**config.mk**
```make
export PLATFORM = ihp-sg13g2
export DESIGN_NAME = instr_fetch
export DESIGN_NICKNAME = d
export VERILOG_FILES = /design/src/rtl/instr_fetch.sv
export SDC_FILE = /design/constraint.sdc
export NUM_CORES = 1
export LEC_CHECK = 0
export BUFFER_PORTS_ARGS = -buffer_cell sg13g2_buf_2
export CORE_MARGIN = 30
export CORE_UTILIZATION = 50
export DETAILED_ROUTE_END_ITERATION = 6
export PLACE_DENSITY = 0.86
export SLEW_MARGIN = 20
export SYNTH_ARGS = -nofsm -noshare
export SYNTH_HDL_FRONTEND = slang
export SYNTH_SLANG_ARGS = --single-unit
```
**constraint.sdc**
```tcl
create_clock -name clk -period 1.3 [get_ports clk]
set_input_delay 0.26 -clock clk [delete_from_list [all_inputs] [get_ports clk]]
set_output_delay 0.26 -clock clk [all_outputs]
set_load 0.01 [all_outputs]
```
**src/rtl/instr_fetch.sv**
```systemverilog
// Instruction fetch: owns the PC, issues one imem read at a time,
// and drives the IF/ID producer outputs with a one-entry skid buffer.
module instr_fetch #(
  parameter logic [31:0] RESET_PC  = 32'h0000_0000,
  parameter logic [31:0] NOP_INSTR = 32'hFC00_0000
) (
  input  logic        clk,
  input  logic        rst_n,
  input  logic        stall,
  input  logic        redirect,
  input  logic [31:0] redirect_pc,
  output logic        imem_req,
  output logic [31:0] imem_addr,
  input  logic        imem_rvalid,
  input  logic [31:0] imem_rdata,
  output logic        fetch_valid,
  output logic [31:0] fetch_pc,
  output logic [31:0] fetch_instr
);

  typedef enum logic [1:0] {
    ISSUE,
    WAIT,
    FULL,
    DRAIN
  } state_t;

  state_t      state;
  state_t      state_n;
  logic [31:0] pc_reg;
  logic [31:0] pc_n;
  logic [31:0] skid_pc;
  logic [31:0] skid_pc_n;
  logic [31:0] skid_instr;
  logic [31:0] skid_instr_n;
  logic        valid_n;
  logic [31:0] out_pc_n;
  logic [31:0] out_instr_n;
  logic        consumed;
  logic        free;

  assign consumed  = fetch_valid && !stall;
  assign free      = !fetch_valid || !stall;
  assign imem_req  = rst_n && (state == ISSUE) && !redirect;
  assign imem_addr = pc_reg;

  always_comb begin
    state_n      = state;
    pc_n         = pc_reg;
    skid_pc_n    = skid_pc;
    skid_instr_n = skid_instr;
    valid_n      = fetch_valid;
    out_pc_n     = fetch_pc;
    out_instr_n  = fetch_instr;
    if (redirect) begin
      pc_n        = {redirect_pc[31:2], 2'b00};
      valid_n     = 1'b0;
      out_instr_n = NOP_INSTR;
      // an outstanding read must still be swallowed
      unique case (state)
        ISSUE, FULL: state_n = ISSUE;
        default:     state_n = imem_rvalid ? ISSUE : DRAIN;
      endcase
    end else begin
      if (consumed) begin
        valid_n     = 1'b0;
        out_instr_n = NOP_INSTR;
      end
      unique case (state)
        ISSUE: state_n = WAIT;
        WAIT: begin
          if (imem_rvalid) begin
            pc_n = pc_reg + 32'd4;
            if (free) begin
              valid_n     = 1'b1;
              out_pc_n    = pc_reg;
              out_instr_n = imem_rdata;
              state_n     = ISSUE;
            end else begin
              skid_pc_n    = pc_reg;
              skid_instr_n = imem_rdata;
              state_n      = FULL;
            end
          end
        end
        FULL: begin
          if (consumed) begin
            valid_n     = 1'b1;
            out_pc_n    = skid_pc;
            out_instr_n = skid_instr;
            state_n     = ISSUE;
          end
        end
        DRAIN: begin
          if (imem_rvalid) state_n = ISSUE;
        end
      endcase
    end
  end

  always_ff @(posedge clk or negedge rst_n) begin
    if (!rst_n) begin
      state       <= ISSUE;
      pc_reg      <= RESET_PC;
      skid_pc     <= 32'd0;
      skid_instr  <= 32'd0;
      fetch_valid <= 1'b0;
      fetch_pc    <= 32'd0;
      fetch_instr <= NOP_INSTR;
    end else begin
      state       <= state_n;
      pc_reg      <= pc_n;
      skid_pc     <= skid_pc_n;
      skid_instr  <= skid_instr_n;
      fetch_valid <= valid_n;
      fetch_pc    <= out_pc_n;
      fetch_instr <= out_instr_n;
    end
  end

endmodule

```
==> Word level (Yosys, flattened, before mapping) <==
Cells that the tools add are included.
{ "classes": {"add_sub_neg": 1, "mul": 0, "n_div": 0, "n_lt_le_gt_ge": 0, "eq_ne": 9, "n_shift": 0, "muxes": 27, "bitwise": 2, "reduce_logical": 16} }
{ "ops": {"columns": ["op", "n"], "rows": [
  ["$mux W32", 11],
  ["$pmux W32 S2", 2],
  ["$add A32 B3 Y32 const B", 1],
  ["$mux W2", 7],
  ["$ne A3 B3 Y1 const B", 3],
  ["$pmux W2 S4", 1],
  ["$ne A2 B2 Y1 const B", 3],
  ["$reduce_bool A2 Y1", 3],
  ["$mux W1", 5],
  ["$reduce_and A5 Y1", 1],
  ["$eq A2 B2 Y1 const B", 2],
  ["$reduce_and A4 Y1", 1],
  ["$logic_and A1 B1 Y1", 3],
  ["$logic_not A1 Y1", 3],
  ["$reduce_and A3 Y1", 1],
  ["$eq A2 B1 Y1 const B", 1],
  ["$logic_not A2 Y1", 1],
  ["$not A1 Y1", 2],
  ["$pmux W1 S2", 1],
  ["$reduce_and A2 Y1", 1],
  ["$reduce_or A2 Y1", 1],
  ["$logic_or A1 B1 Y1", 1]
]} }
{ "totals": {"ff_bits": 163, "latch_bits": 0, "ramBits": 0, "mem_bits_ro": 0, "in_bits": 69, "out_inout_bits": 98, "elab_cells": 62, "n_memories": 0} }

==> Logic depth before layout (Yosys ltp) <==
Gate-level depths: netlist (run 1).
{ "logic_depth": {"word_depth": 7, "ltp_mapped": 8, "mapped_depth_nobuf": 5} }

==> Worst setup path before layout (run 1) <==
OpenSTA, ideal clock, no wires.
{ "synth_path": {"path_type": "register -> register", "start": "reg pc_reg[2] (netlist: imem_addr[2])", "end": "reg pc_reg[22] (netlist: imem_addr[22])", "setup_ps": 128, "arrival_time_ps": 1092, "required_ps": 1172, "slack_ps": 80, "path_stages_with_launch": 8, "n_path_buf": 2, "period_less_slack_ps": 1220, "path_cell_list": "dfrbpq_1 > buf_8 > nand4_1 > buf_4 > nor4_2 > nand4_1 > xor2_1 > o21ai_1"} }
{ "synth_between": {"elab_chain_cells": 4} }
{ "synth_lines": {"columns": ["item", "line", "source"], "rows": [
  ["start, declared", "30", "logic [31:0] pc_reg;"],
  ["start signal, assigned", "112", "pc_reg <= pc_n;"],
  ["$add A32 B3 Y32", "73", "pc_n = pc_reg + 32'd4;"],
  ["$mux W32", "72", "if (imem_rvalid) begin"],
  ["$mux W32", "69", "unique case (state)"],
  ["$mux W32", "55", "if (redirect) begin"]
]} }
No other way between the ends. The select of a mux whose other input is x is not followed.
A chain may end at the register's enable or synchronous reset.

==> Worst setup path after layout (run 1) <==
{ "layout_path": {"start": "reg state[1]", "end": "reg pc_reg[13] (netlist: imem_addr[13])"} }
{ "layout_between": {"elab_chain_cells": 3} }
{ "layout_lines": {"columns": ["item", "line", "source"], "rows": [
  ["start, declared", "28", "state_t state;"],
  ["start signal, assigned", "111", "state <= state_n;"],
  ["$eq A2 B1 Y1", "69", null],
  ["$reduce_bool A2 Y1 (no line)", null, null],
  ["$reduce_and A2 Y1 (no line)", null, null]
]} }
No other way between the ends.

==> impl_metrics.tcl, run 1 <==
set metrics [dict create \
    grt_pass1_vias 5868 \
    stdcell_count 934 \
    final_nets 1002 \
    netlist_area_um2 13120 \
    utilization_pct 67.50 \
    setup_viol 0 \
    start_util_pct 51.23 \
    max-vdd-ir-drop_uv 9884 \
    final_cell_mix "buf_2, dfrbpq_1, mux2_1" \
    multi_input_area_um2 4881 \
    coreArea_um2 25600 \
    die_h_um 222.0 \
    cts_sinks 157 \
    n_antenna_cell 0 \
    endpoint_kind "register" \
    nWellTaps 0 \
    ys_seq_elements 157 \
    drt-total-wl_um 31020 \
    clockBufferDepth 3 \
    synthToLayoutAreaGrowth_pct 31.76 \
    slowest_delay_ns 0.20 \
    overflow 0 \
    place_ws_ns -0.07933 \
    grt_use_total_pct 8.053 \
    grt_max_degree 17 \
    detail_route.vias_per_cell 6.169 \
    syn_avg_cell_area_um2 21.33 \
    clk_latency_ns 0.38 \
    cts_max_level 5 \
    synth_comb_area_leader "multiplexers" \
    clock_skew_ns 0.01768 \
    cts_buffers 49 \
    drv_cap 0 \
    worst_slack_ns 0.006912 \
    clockRootBuffer "buf_8" \
    rsz0062_at_grt "true" \
    place_congestion 0.5745 \
    synthXorXnorAreaFrac_pct 3.320 \
    ys_warn_count 1 \
    clock.fmax_ghz 0.7733 \
    fin_area_um2 17280 \
    antenna_found_initial 0 \
    required_ns 1.54 \
    placed_area_um2 15400 \
    timing.slew.headroom_pct 90.97 \
    rows 42 \
    dp.cells 856 \
    first_pass_iters 4 \
    worstPathCellList "nand3b_1 -> buf_8 -> nor4_2 -> buf_2 -> nand3_1 -> xor2_1 -> o21ai_1" \
    die-area_um2 49270 \
    worst_pin_slew_ns 0.2265 \
    hold_viol_final 0 \
    drive_gt1_share_pct 31.26 \
    crit_fanout 8 \
    start_kind "register" \
    violations "max-fanout violations" \
    cts_tree "done" \
    drv_fanout 1 \
    metal2_length_um 16330 \
    power_density_nw_per_um2 922.1 \
    grt_pass1_wl_um 44450 \
    drt_first_iter_violations 282 \
    power.leakage_nw 676.8 \
    io_pins 167 \
    finalCritPeriodShare_pct 99.47 \
    criticalPathCategory "reg2reg" \
    wl_metal4_um 859 \
    drtAntennaViolNets 0 \
    metal3_length_um 13830 \
    synth_compound_area_share_pct 7.973 \
    slew_viol_final 0 \
    post_drt_wl_per_cell_um 33.22 \
    seqCellArea_um2 7704 \
    final_common_cell "buf_2" \
    cts_hold_buffers 0 \
    yosys.cell_types.count 30 \
    slowest_stage "dfrbpq_2" \
    die_w_um 222.0 \
    fin_crit_ns 1.293 \
    synth_mux_area_share_pct 16.35 \
    num_vias 5762 \
    hpwl_um 23410 \
    port_buffers 160 \
    nFillCells 1109 \
    synth_cells 615 \
    synth_simple_gate_area_share_pct 9.006 \
    drc_errors 0 \
    path_clk_slew_ns 0.03 \
    crit_arrival_ns 1.53 \
    hp-class "in2reg" \
    status "finished, violations left" \
    seq_area_frac_synth_pct 58.64 \
]
## where the power goes
group          total (W)  internal (W)  switching, W
logic            0.00232       0.00126       0.00106
clock network    0.00527       0.00365       0.00162
registers        0.00835       0.00797      0.000381
total             0.0159        0.0129       0.00306
## through the flow
step | hold WS [ns] | setup TNS (ns) | power, W
2_1_floorplan | 0.2823 | 0 | 0.009476
3_3_place_gp | 0.2823 | -1.392 | 0.01053
3_5_place_dp | 0.2861 | -3.515 | 0.01064
4_1_cts | 0.02610 | -0.02847 | 0.01591
5_1_grt | -0.003157 | -0.8123 | 0.01647
6_report | 0.04837 | 0 | 0.01594
## layer usage
layer | global-route usage (%) | part of all wire (%) | vias up
Metal4 | 0.008905 | 2.8 | 0
Metal2 | 19.92 | 53 | 2703
Metal1 | - | - | 2923
Metal5 | 0 | 0 | -
Metal3 | 12.99 | 45 | 136
## cell families after synthesis
| group | Yosys count |
|---|---|
| compound gates | 107 |
| xor+xnor | 30 |
| buf+inv | 63 |
| flops | 157 |
| mux | 118 |
| other cells | 1 |
| simple gates | 139 |
## final timing paths
| check | from | endpoint | slack, ns | depth (start not counted) |
|---|---|---|---|---|
| worst max-delay path | state[1] | imem_addr[13] | 0.007 | 7 |
| worst min-delay path | redirect_pc[23] | imem_addr[23] | 0.05 | 3 |
| worst max register to register | state[1] | imem_addr[13] | 0.007 | 7 |
| worst min register to register | fetch_instr[3] | fetch_instr[3] | 0.29 | 2 |
| max in group asynchronous | rst_n | fetch_instr[21] | 0.67 | 4 |
| min in group asynchronous | rst_n | skid_instr[14] | 0.21 | 2 |
## cell usage after synthesis, drive strengths merged
cell,number,area (um^2)
nand3b,1,12.70
xnor2,6,87.09
nor2b,7,63.50
a21oi,34,308.4
nand3,13,117.9
nand2b,1,9.072
nor2,13,97.98
a22oi,34,368.9
nor4,5,76.20
a21o,4,50.80
or2,1,9.072
o21ai,35,317.5
nand4,13,141.5
nor3,6,68.95
nand2,75,547.9
and2,4,36.29
buf,54,560.6
xor2,24,348.4
mux2,118,2145
tielo,1,7.258
inv,9,48.99
dfrbpq,157,7691
## repair_timing
item / 4_1_cts / 5_1_grt
gates resized for setup: 5 / 26
setup endpoints to repair: 27 / 101
pin swaps: 1 / 14
setup buffers: 2 / 24
## worst max-delay path, delay by kind of cell (launching register included)
kind	cells	cell delay [ns]
flip-flops	1	0.20
AO/OA/AOI/OAI	1	0.09
buffers and inverters	2	0.28
AND/OR/NAND/NOR	3	0.45
XOR/XNOR	1	0.13
## cell type report
type                       count  share of cell area, %
sequential                   157                  44.58
multi-input combinational    394                  28.24
timing repair buffer         318                  17.93
clock buffer                  49                  8.703
inverter                       9                 0.2835
tie                            4                 0.1680
clock inverter                 3                0.09449
## registers in the layout, indices dropped and copies added (netlist names)
signal and cells:
fetch_valid 1, fetch_instr 32, skid_instr 32, state 2, skid_pc 30, imem_addr 30
fetch_pc 30
(Power assumes the default switching activity.)
==> run 2: changes to the inputs <==
==> constraint.sdc (replaced) <==
create_clock -name clk -period 1.3 [get_ports clk]
set_input_delay 0.195 -clock clk [delete_from_list [all_inputs] [get_ports clk]]
set_output_delay 0.195 -clock clk [all_outputs]
set_load 0.01 [all_outputs]
==> run 2 against run 1 <==
The flow still finishes with violations (max-fanout violations). Core utilization increased by 0.68 points. Register-to-register slack better by 0.03 ns. Clock power is essentially flat. Global-route usage up 0.41 points. First-iteration DRC count up 16%. Via count grew 0.97%. Combinational power hardly changed. Sequential power hardly changed. Maximum frequency rose by 2.5%. Routed wire length is 2.3% higher. Final cell count is 0.64% higher. Sequential share of layout area fell by 0.50 points. Critical endpoint is now imem_addr[29]. Largest power group unchanged. Highest routed layer unchanged.
==> impl_metrics.tcl, run 2 (synthesis results as in run 1) <==
set metrics [dict create \
    status "finished, violations left" \
    violations "max-fanout violations" \
    max-vdd-ir-drop_uv 9546 \
    drtAntennaViolNets 0 \
    die-area_um2 49270 \
    final_cell_mix "buf_2, dfrbpq_1, mux2_1" \
    cts_tree "done" \
    worst_slack_ns 0.03845 \
    clockBufferDepth 3 \
    slowest_delay_ns 0.23 \
    clockRootBuffer "buf_8" \
    clock.fmax_ghz 0.7927 \
    stdcell_count 940 \
    reg_top3 "fetch_instr: 32 flops, skid_instr: 32 flops" \
    rsz0062_at_grt "true" \
    drive_gt1_share_pct 29.79 \
    nWellTaps 0 \
    fin_crit_ns 1.262 \
    cts_buffers 49 \
    die_h_um 222.0 \
    cts_sinks 157 \
    final_nets 1008 \
    hold_viol_final 0 \
    start_kind "register" \
    detail_route.vias_per_cell 6.189 \
    place_ws_ns -0.1191 \
    criticalPathCategory "reg2reg" \
    wl_metal4_um 664 \
    coreArea_um2 25600 \
    slowest_stage "dfrbpq_2" \
    post_drt_wl_per_cell_um 33.76 \
    first_pass_iters 4 \
    required_ns 1.54 \
    grt_max_degree 17 \
    crit_arrival_ns 1.50 \
    slew_viol_final 0 \
    n_antenna_cell 0 \
    worstPathCellList "nand4_1 -> buf_2 -> nor3_2 -> buf_1 -> nand4_1 -> xor2_1 -> o21ai_1" \
    endpoint_kind "register" \
    hpwl_um 22810 \
    crit_family "simple AND/OR/NAND/NOR gates" \
    timing.slew.headroom_pct 90.00 \
    whs_ns 0.02115 \
    nFillCells 1088 \
    antenna_found_initial 0 \
    place_congestion 0.5703 \
    power_density_nw_per_um2 915.2 \
    grt_pass1_vias 5913 \
    synthToLayoutAreaGrowth_pct 33.09 \
    num_vias 5818 \
    die_w_um 222.0 \
    grt_use_total_pct 8.463 \
    drt-total-wl_um 31730 \
    critPathBufInv 2 \
    clock_skew_ns 0.009664 \
    cts_max_level 5 \
    clk_latency_ns 0.38 \
    final_common_cell "buf_2" \
    overflow 0 \
    worst_pin_slew_ns 0.2507 \
    metal2_length_um 17510 \
    metal3_length_um 13550 \
    crit_fanout 6 \
    rows 42 \
    start_util_pct 51.23 \
    drc_errors 0 \
    finalCritPeriodShare_pct 97.04 \
    path_clk_slew_ns 0.03 \
    crit_top_cell "nand4_1" \
    grt_pass1_wl_um 46350 \
    drv_cap 0 \
    io_pins 167 \
    dp.cells 847 \
    total_power_w 0.01598 \
    hp-class "in2reg" \
    drv_fanout 1 \
    setup_viol 0 \
    power.leakage_nw 670.1 \
    drt_first_iter_violations 328 \
    port_buffers 160 \
]
[run 2: cell types whose count changed in the layout (fill, tap and decap cells not counted), moves of 2 or more]
cell           before  now
dlygate4sd3_1       0   31
dfrbpq_2            7    2
buf_2             186  191
buf_1             101   79
buf_8              48   51
nor2b_1             5    7
buf_16             19   16
nor2b_2             2    0
buf_4              13    5
dfrbpq_1          150  155
[run 2: path summary, 6_finish.rpt]
| kind | from | to | slack, ns | cells after the start |
|---|---|---|---|---|
| max | imem_addr[9] | imem_addr[29] | 0.04 | 7 |
| min | redirect_pc[31] | imem_addr[31] | 0.02 | 3 |
| max reg2reg | imem_addr[9] | imem_addr[29] | 0.04 | 7 |
| min reg2reg | fetch_instr[25] | fetch_instr[25] | 0.29 | 2 |
| max in group asynchronous | rst_n | skid_pc[7] | 0.71 | 3 |
| min in group asynchronous | rst_n | skid_instr[8] | 0.10 | 1 |
[run 2: worst reg2reg max path: cells and delay by family (launching register included)]
kind | cells | stage delay (ns)
simple gates | 3 | 0.43
buf+inv | 2 | 0.26
flops | 1 | 0.23
xor+xnor | 1 | 0.13
compound gates | 1 | 0.08
[run 2: where the power goes]
part	internal (W)	switching [W]
clock network	0.00365	0.00163
logic	0.00125	0.00108
registers	0.00796	0.000391
[run 2: metrics by stage]
step | area, um^2 | TNS (ns) | util [%]
2_1_floorplan | 13140 | 0 | -
3_3_place_gp | 15290 | -1.710 | 59.71
3_5_place_dp | 15290 | -5.480 | 59.71
4_1_cts | 17320 | 0 | 67.64
5_1_grt | 17460 | -0.1261 | 68.18
6_report | 17460 | 0 | 68.18
[run 2: metal layers]
layer	track usage [%]	part of all wire [%]
Metal2	21.67	55
Metal3	12.98	43
Metal4	0.1336	2.1
Metal5	0	0
[run 2: what timing repair did]
| action | in CTS | in global routing |
|---|---|---|
| endpoints found under the hold margin | 29 | 2 |
| hold buffers | 29 | 2 |
| setup buffers | 3 | 7 |
| endpoints found under the setup margin | 50 | 89 |
| pin swaps | 1 | 8 |
| gates resized for setup | 2 | 10 |
[run 2: cell type report]
type | count | area, um^2 | area share (%)
inverters | 9 | 48.99 | 0.2806
multi-input cells | 394 | 4854 | 27.80
tie cells | 4 | 29.03 | 0.1663
clock buffers | 49 | 1504 | 8.617
repair buffers | 324 | 3309 | 18.96
flip-flops and latches | 157 | 7695 | 44.08
clock inverters | 3 | 16.33 | 0.09355
==> run 3: changes to the inputs <==
--- a/config.mk
+++ b/config.mk
@@ -5,6 +5,7 @@
 export SDC_FILE = /design/constraint.sdc
 export NUM_CORES = 1
 export LEC_CHECK = 0
+export ABC_AREA = 1
 export BUFFER_PORTS_ARGS = -buffer_cell sg13g2_buf_2
 export CORE_MARGIN = 30
 export CORE_UTILIZATION = 50
==> run 3 against run 2 <==
The flow finishes with violations (max-fanout violations, negative setup slack). Final area rose by 0.72%. Power rose by 9.6%. Final cell count rose by 20%. Synthesized cell count rose by 27%. Global-route usage rose by 0.30 points. First-iteration DRC count rose by 30%. Routed wire length rose by 5.5%. Sequential cell count did not move. Largest cell class unchanged. Highest routed layer is now Metal5.
==> impl_metrics.tcl, run 3 <==
set metrics [dict create \
    status "finished, violations left" \
    violations "max-fanout violations, negative setup slack" \
    slew_viol_final 0 \
    yosysTopAreaCell "dfrbpq_1" \
    ys_seq_elements 157 \
    drv_fanout 1 \
    power.leakage_nw 650.1 \
    start_util_pct 51.10 \
    synth_commonest_cells "dfrbpq_1, nand2_1, a21oi_1, nor2_1, nand3_1" \
    crit_fanout 3 \
    syn_avg_cell_area_um2 16.77 \
    endpoint_kind "register" \
    cts_tree "done" \
    clock_skew_ns 0.01589 \
    die_w_um 221.8 \
    place_congestion 0.5182 \
    fin_area_um2 17580 \
    reg_top3 "fetch_instr: 32 flops, skid_instr: 32 flops" \
    worst_slack_ns -0.6571 \
    drtAntennaViolNets 0 \
    drive_gt1_share_pct 26.84 \
    synth_cells 780 \
    coreArea_um2 25600 \
    total_power_w 0.01752 \
    holdPathStages 2 \
    clockPowerShare_pct 30.1 \
    final_nets 1192 \
    antenna_found_initial 0 \
    criticalPathCategory "reg2reg" \
    seq_area_frac_synth_pct 58.79 \
    p_seq_share_pct 50.4 \
    rows 42 \
    required_ns 1.54 \
    finalCritPeriodShare_pct 150.5 \
    n_antenna_cell 0 \
    nWellTaps 0 \
    cts_buffers 49 \
    fin_crit_ns 1.957 \
    io_pins 167 \
    max-vdd-ir-drop_uv 27670 \
    die_h_um 221.8 \
    hpwl_um 24820 \
    clockBufferDepth 3 \
    netlist_area_um2 13080 \
    hp-class "in2reg" \
    synth_flop_cell "dfrbpq_1" \
    final_cell_mix "buf_2, dfrbpq_1, buf_1" \
    detail_route.vias_per_cell 6.281 \
    grt_pass1_vias 6975 \
    die-area_um2 49180 \
    placed_area_um2 15500 \
    overflow 0 \
    first_pass_iters 5 \
    power_density_nw_per_um2 996.3 \
    swShare_pct 23.04 \
    grt_use_total_pct 8.761 \
    drc_errors 0 \
    switchingPower_w 0.004035 \
    clock.fmax_ghz 0.5110 \
    final_common_cell "buf_2" \
    clockRootBuffer "buf_8" \
    grt_pass1_wl_um 49110 \
    min_from "imem_rdata[5]" \
    rr_worst_depth 15 \
    rsz0062_at_grt "true" \
    crit_arrival_ns 2.20 \
    setup_viol 19 \
    port_buffers 160 \
    netlist.area_leader.share_pct 58.79 \
    drt_first_iter_violations 427 \
    worst_pin_slew_ns 0.2781 \
    r2r_end "imem_addr[31]" \
    start_kind "register" \
    internal_power_w 0.01348 \
    post_drt_wl_per_cell_um 29.74 \
    drv_cap 0 \
    clk_latency_ns 0.38 \
    num_vias 7066 \
    drt-total-wl_um 33460 \
    synthToLayoutAreaGrowth_pct 34.38 \
    timing.slew.headroom_pct 88.91 \
    combPwrFrac_pct 19.5 \
    synth_area_leaders "dfrbpq_1, a21oi_1, nand2_1" \
    ys_warn_count 1 \
    yosys.cell_types.count 20 \
    r2r_slack_ns -0.66 \
    whs_endpoint "skid_instr[5]" \
    reg2reg_from "imem_addr[3]" \
    hold_viol_final 0 \
    yosysMostFrequentCell "dfrbpq_1" \
    path_clk_slew_ns 0.03 \
    critPathLaunch "imem_addr[3]" \
    cts_max_level 5 \
    grt_max_degree 17 \
    cts_sinks 157 \
]
## run 3: cell count changes in the layout (fill, tap and decap cells not counted), sizes merged, moves of 9 or more
cell         change
mux2            -92
nor2            +69
a21oi           +58
inv             +55
nand3           +51
buf             +39
nand2           +34
o21ai           +26
xor2            -24
dlygate4sd3     -19
a22oi           +11
nand4            -9
## run 3: metal layers
| metal | vias to the layer above | global-route usage, % | wire [um] |
|---|---|---|---|
| Metal5 | - | 0 | 37 |
| Metal4 | 6 | 0.7410 | 2512 |
| Metal2 | 3279 | 23.63 | 18520 |
| Metal3 | 330 | 12.01 | 12390 |
| Metal1 | 3451 | - | - |
## run 3: layout make-up
type / instances / area [um^2]
Clock buffer: 50 / 1511
Clock inverter: 3 / 16.33
Fill cell: 1134 / 8023
Inverter: 64 / 366.5
Multi-Input combinational cell: 504 / 4712
Sequential cell: 157 / 7699
Tie cell: 4 / 29.03
Timing Repair Buffer: 343 / 3248
## run 3: power groups by stage
| stage | combinational (W) | clock (W) | sequential (W) |
|---|---|---|---|
| 3_5_place_dp | 0.00320 | 0 | 0.00885 |
| 5_1_grt | 0.00380 | 0.00552 | 0.00893 |
| 2_1_floorplan | 0.00147 | 0 | 0.00894 |
| 3_3_place_gp | 0.00310 | 0 | 0.00882 |
| 6_report | 0.00341 | 0.00528 | 0.00883 |
| 4_1_cts | 0.00334 | 0.00530 | 0.00882 |
## run 3: logic make-up (layout without fill, tap and decap cells)
group	Yosys count	count (layout)	share of synthesized area (%)
buffers and inverters	118	460	5.728
AOI/OAI and AO/OA	198	198	14.34
other	1	4	0.05548
muxes	26	26	3.606
and+or+nand+nor	273	273	16.70
xor gates and xnor gates	7	7	0.7767
DFF	157	157	58.79
## run 3: timing repair
action                                  4_1_cts  5_1_grt
gates resized for setup                      12       51
pin swaps                                     4       13
setup buffers                                21       19
endpoints found under the setup margin       47      136
hold endpoints to repair                      4        8
cloned                                        0        0
hold buffers                                  4        8
## run 3: worst max-delay path, cell delays in order, from the launching register on
cell and delay (ns):
dfrbpq_2 0.19, nand2_2 0.06, nor3_2 0.09, nand4_1 0.17
nor3_2 0.12, nand4_1 0.13, buf_2 0.11, nor3_2 0.11
nand4_1 0.19, nor3_2 0.12, nand4_1 0.16, nor3_2 0.16
nand2_2 0.08, nand2_2 0.04, nand3_1 0.07, nand2_1 0.04
## run 3: how the worst max path moves through the flow
stage	endpoint	slack [ns]	cells after the start
finish	imem_addr[31]	-0.66	15
global route	imem_addr[31]	-0.83	15
detailed placement	imem_addr[28]	-0.64	15
CTS	imem_addr[28]	-0.63	16
floorplan	imem_addr[31]	-0.84	14
global placement	imem_addr[28]	-0.51	15
## run 3: per-stage QoR
step,setup TNS [ns],utilization (%),instances,worst slack (ns),hold WS (ns)
floorplan,-8.287,-,783,-0.8391,0.2680
CTS,-8.028,67.50,1121,-0.6289,0.0007380
finish,-7.407,68.66,1125,-0.6571,0.02984
global placement,-4.653,60.49,1042,-0.5054,0.2774
global route,-10.16,68.66,1125,-0.8293,0.004309
detailed placement,-7.140,60.52,1043,-0.6442,0.2827
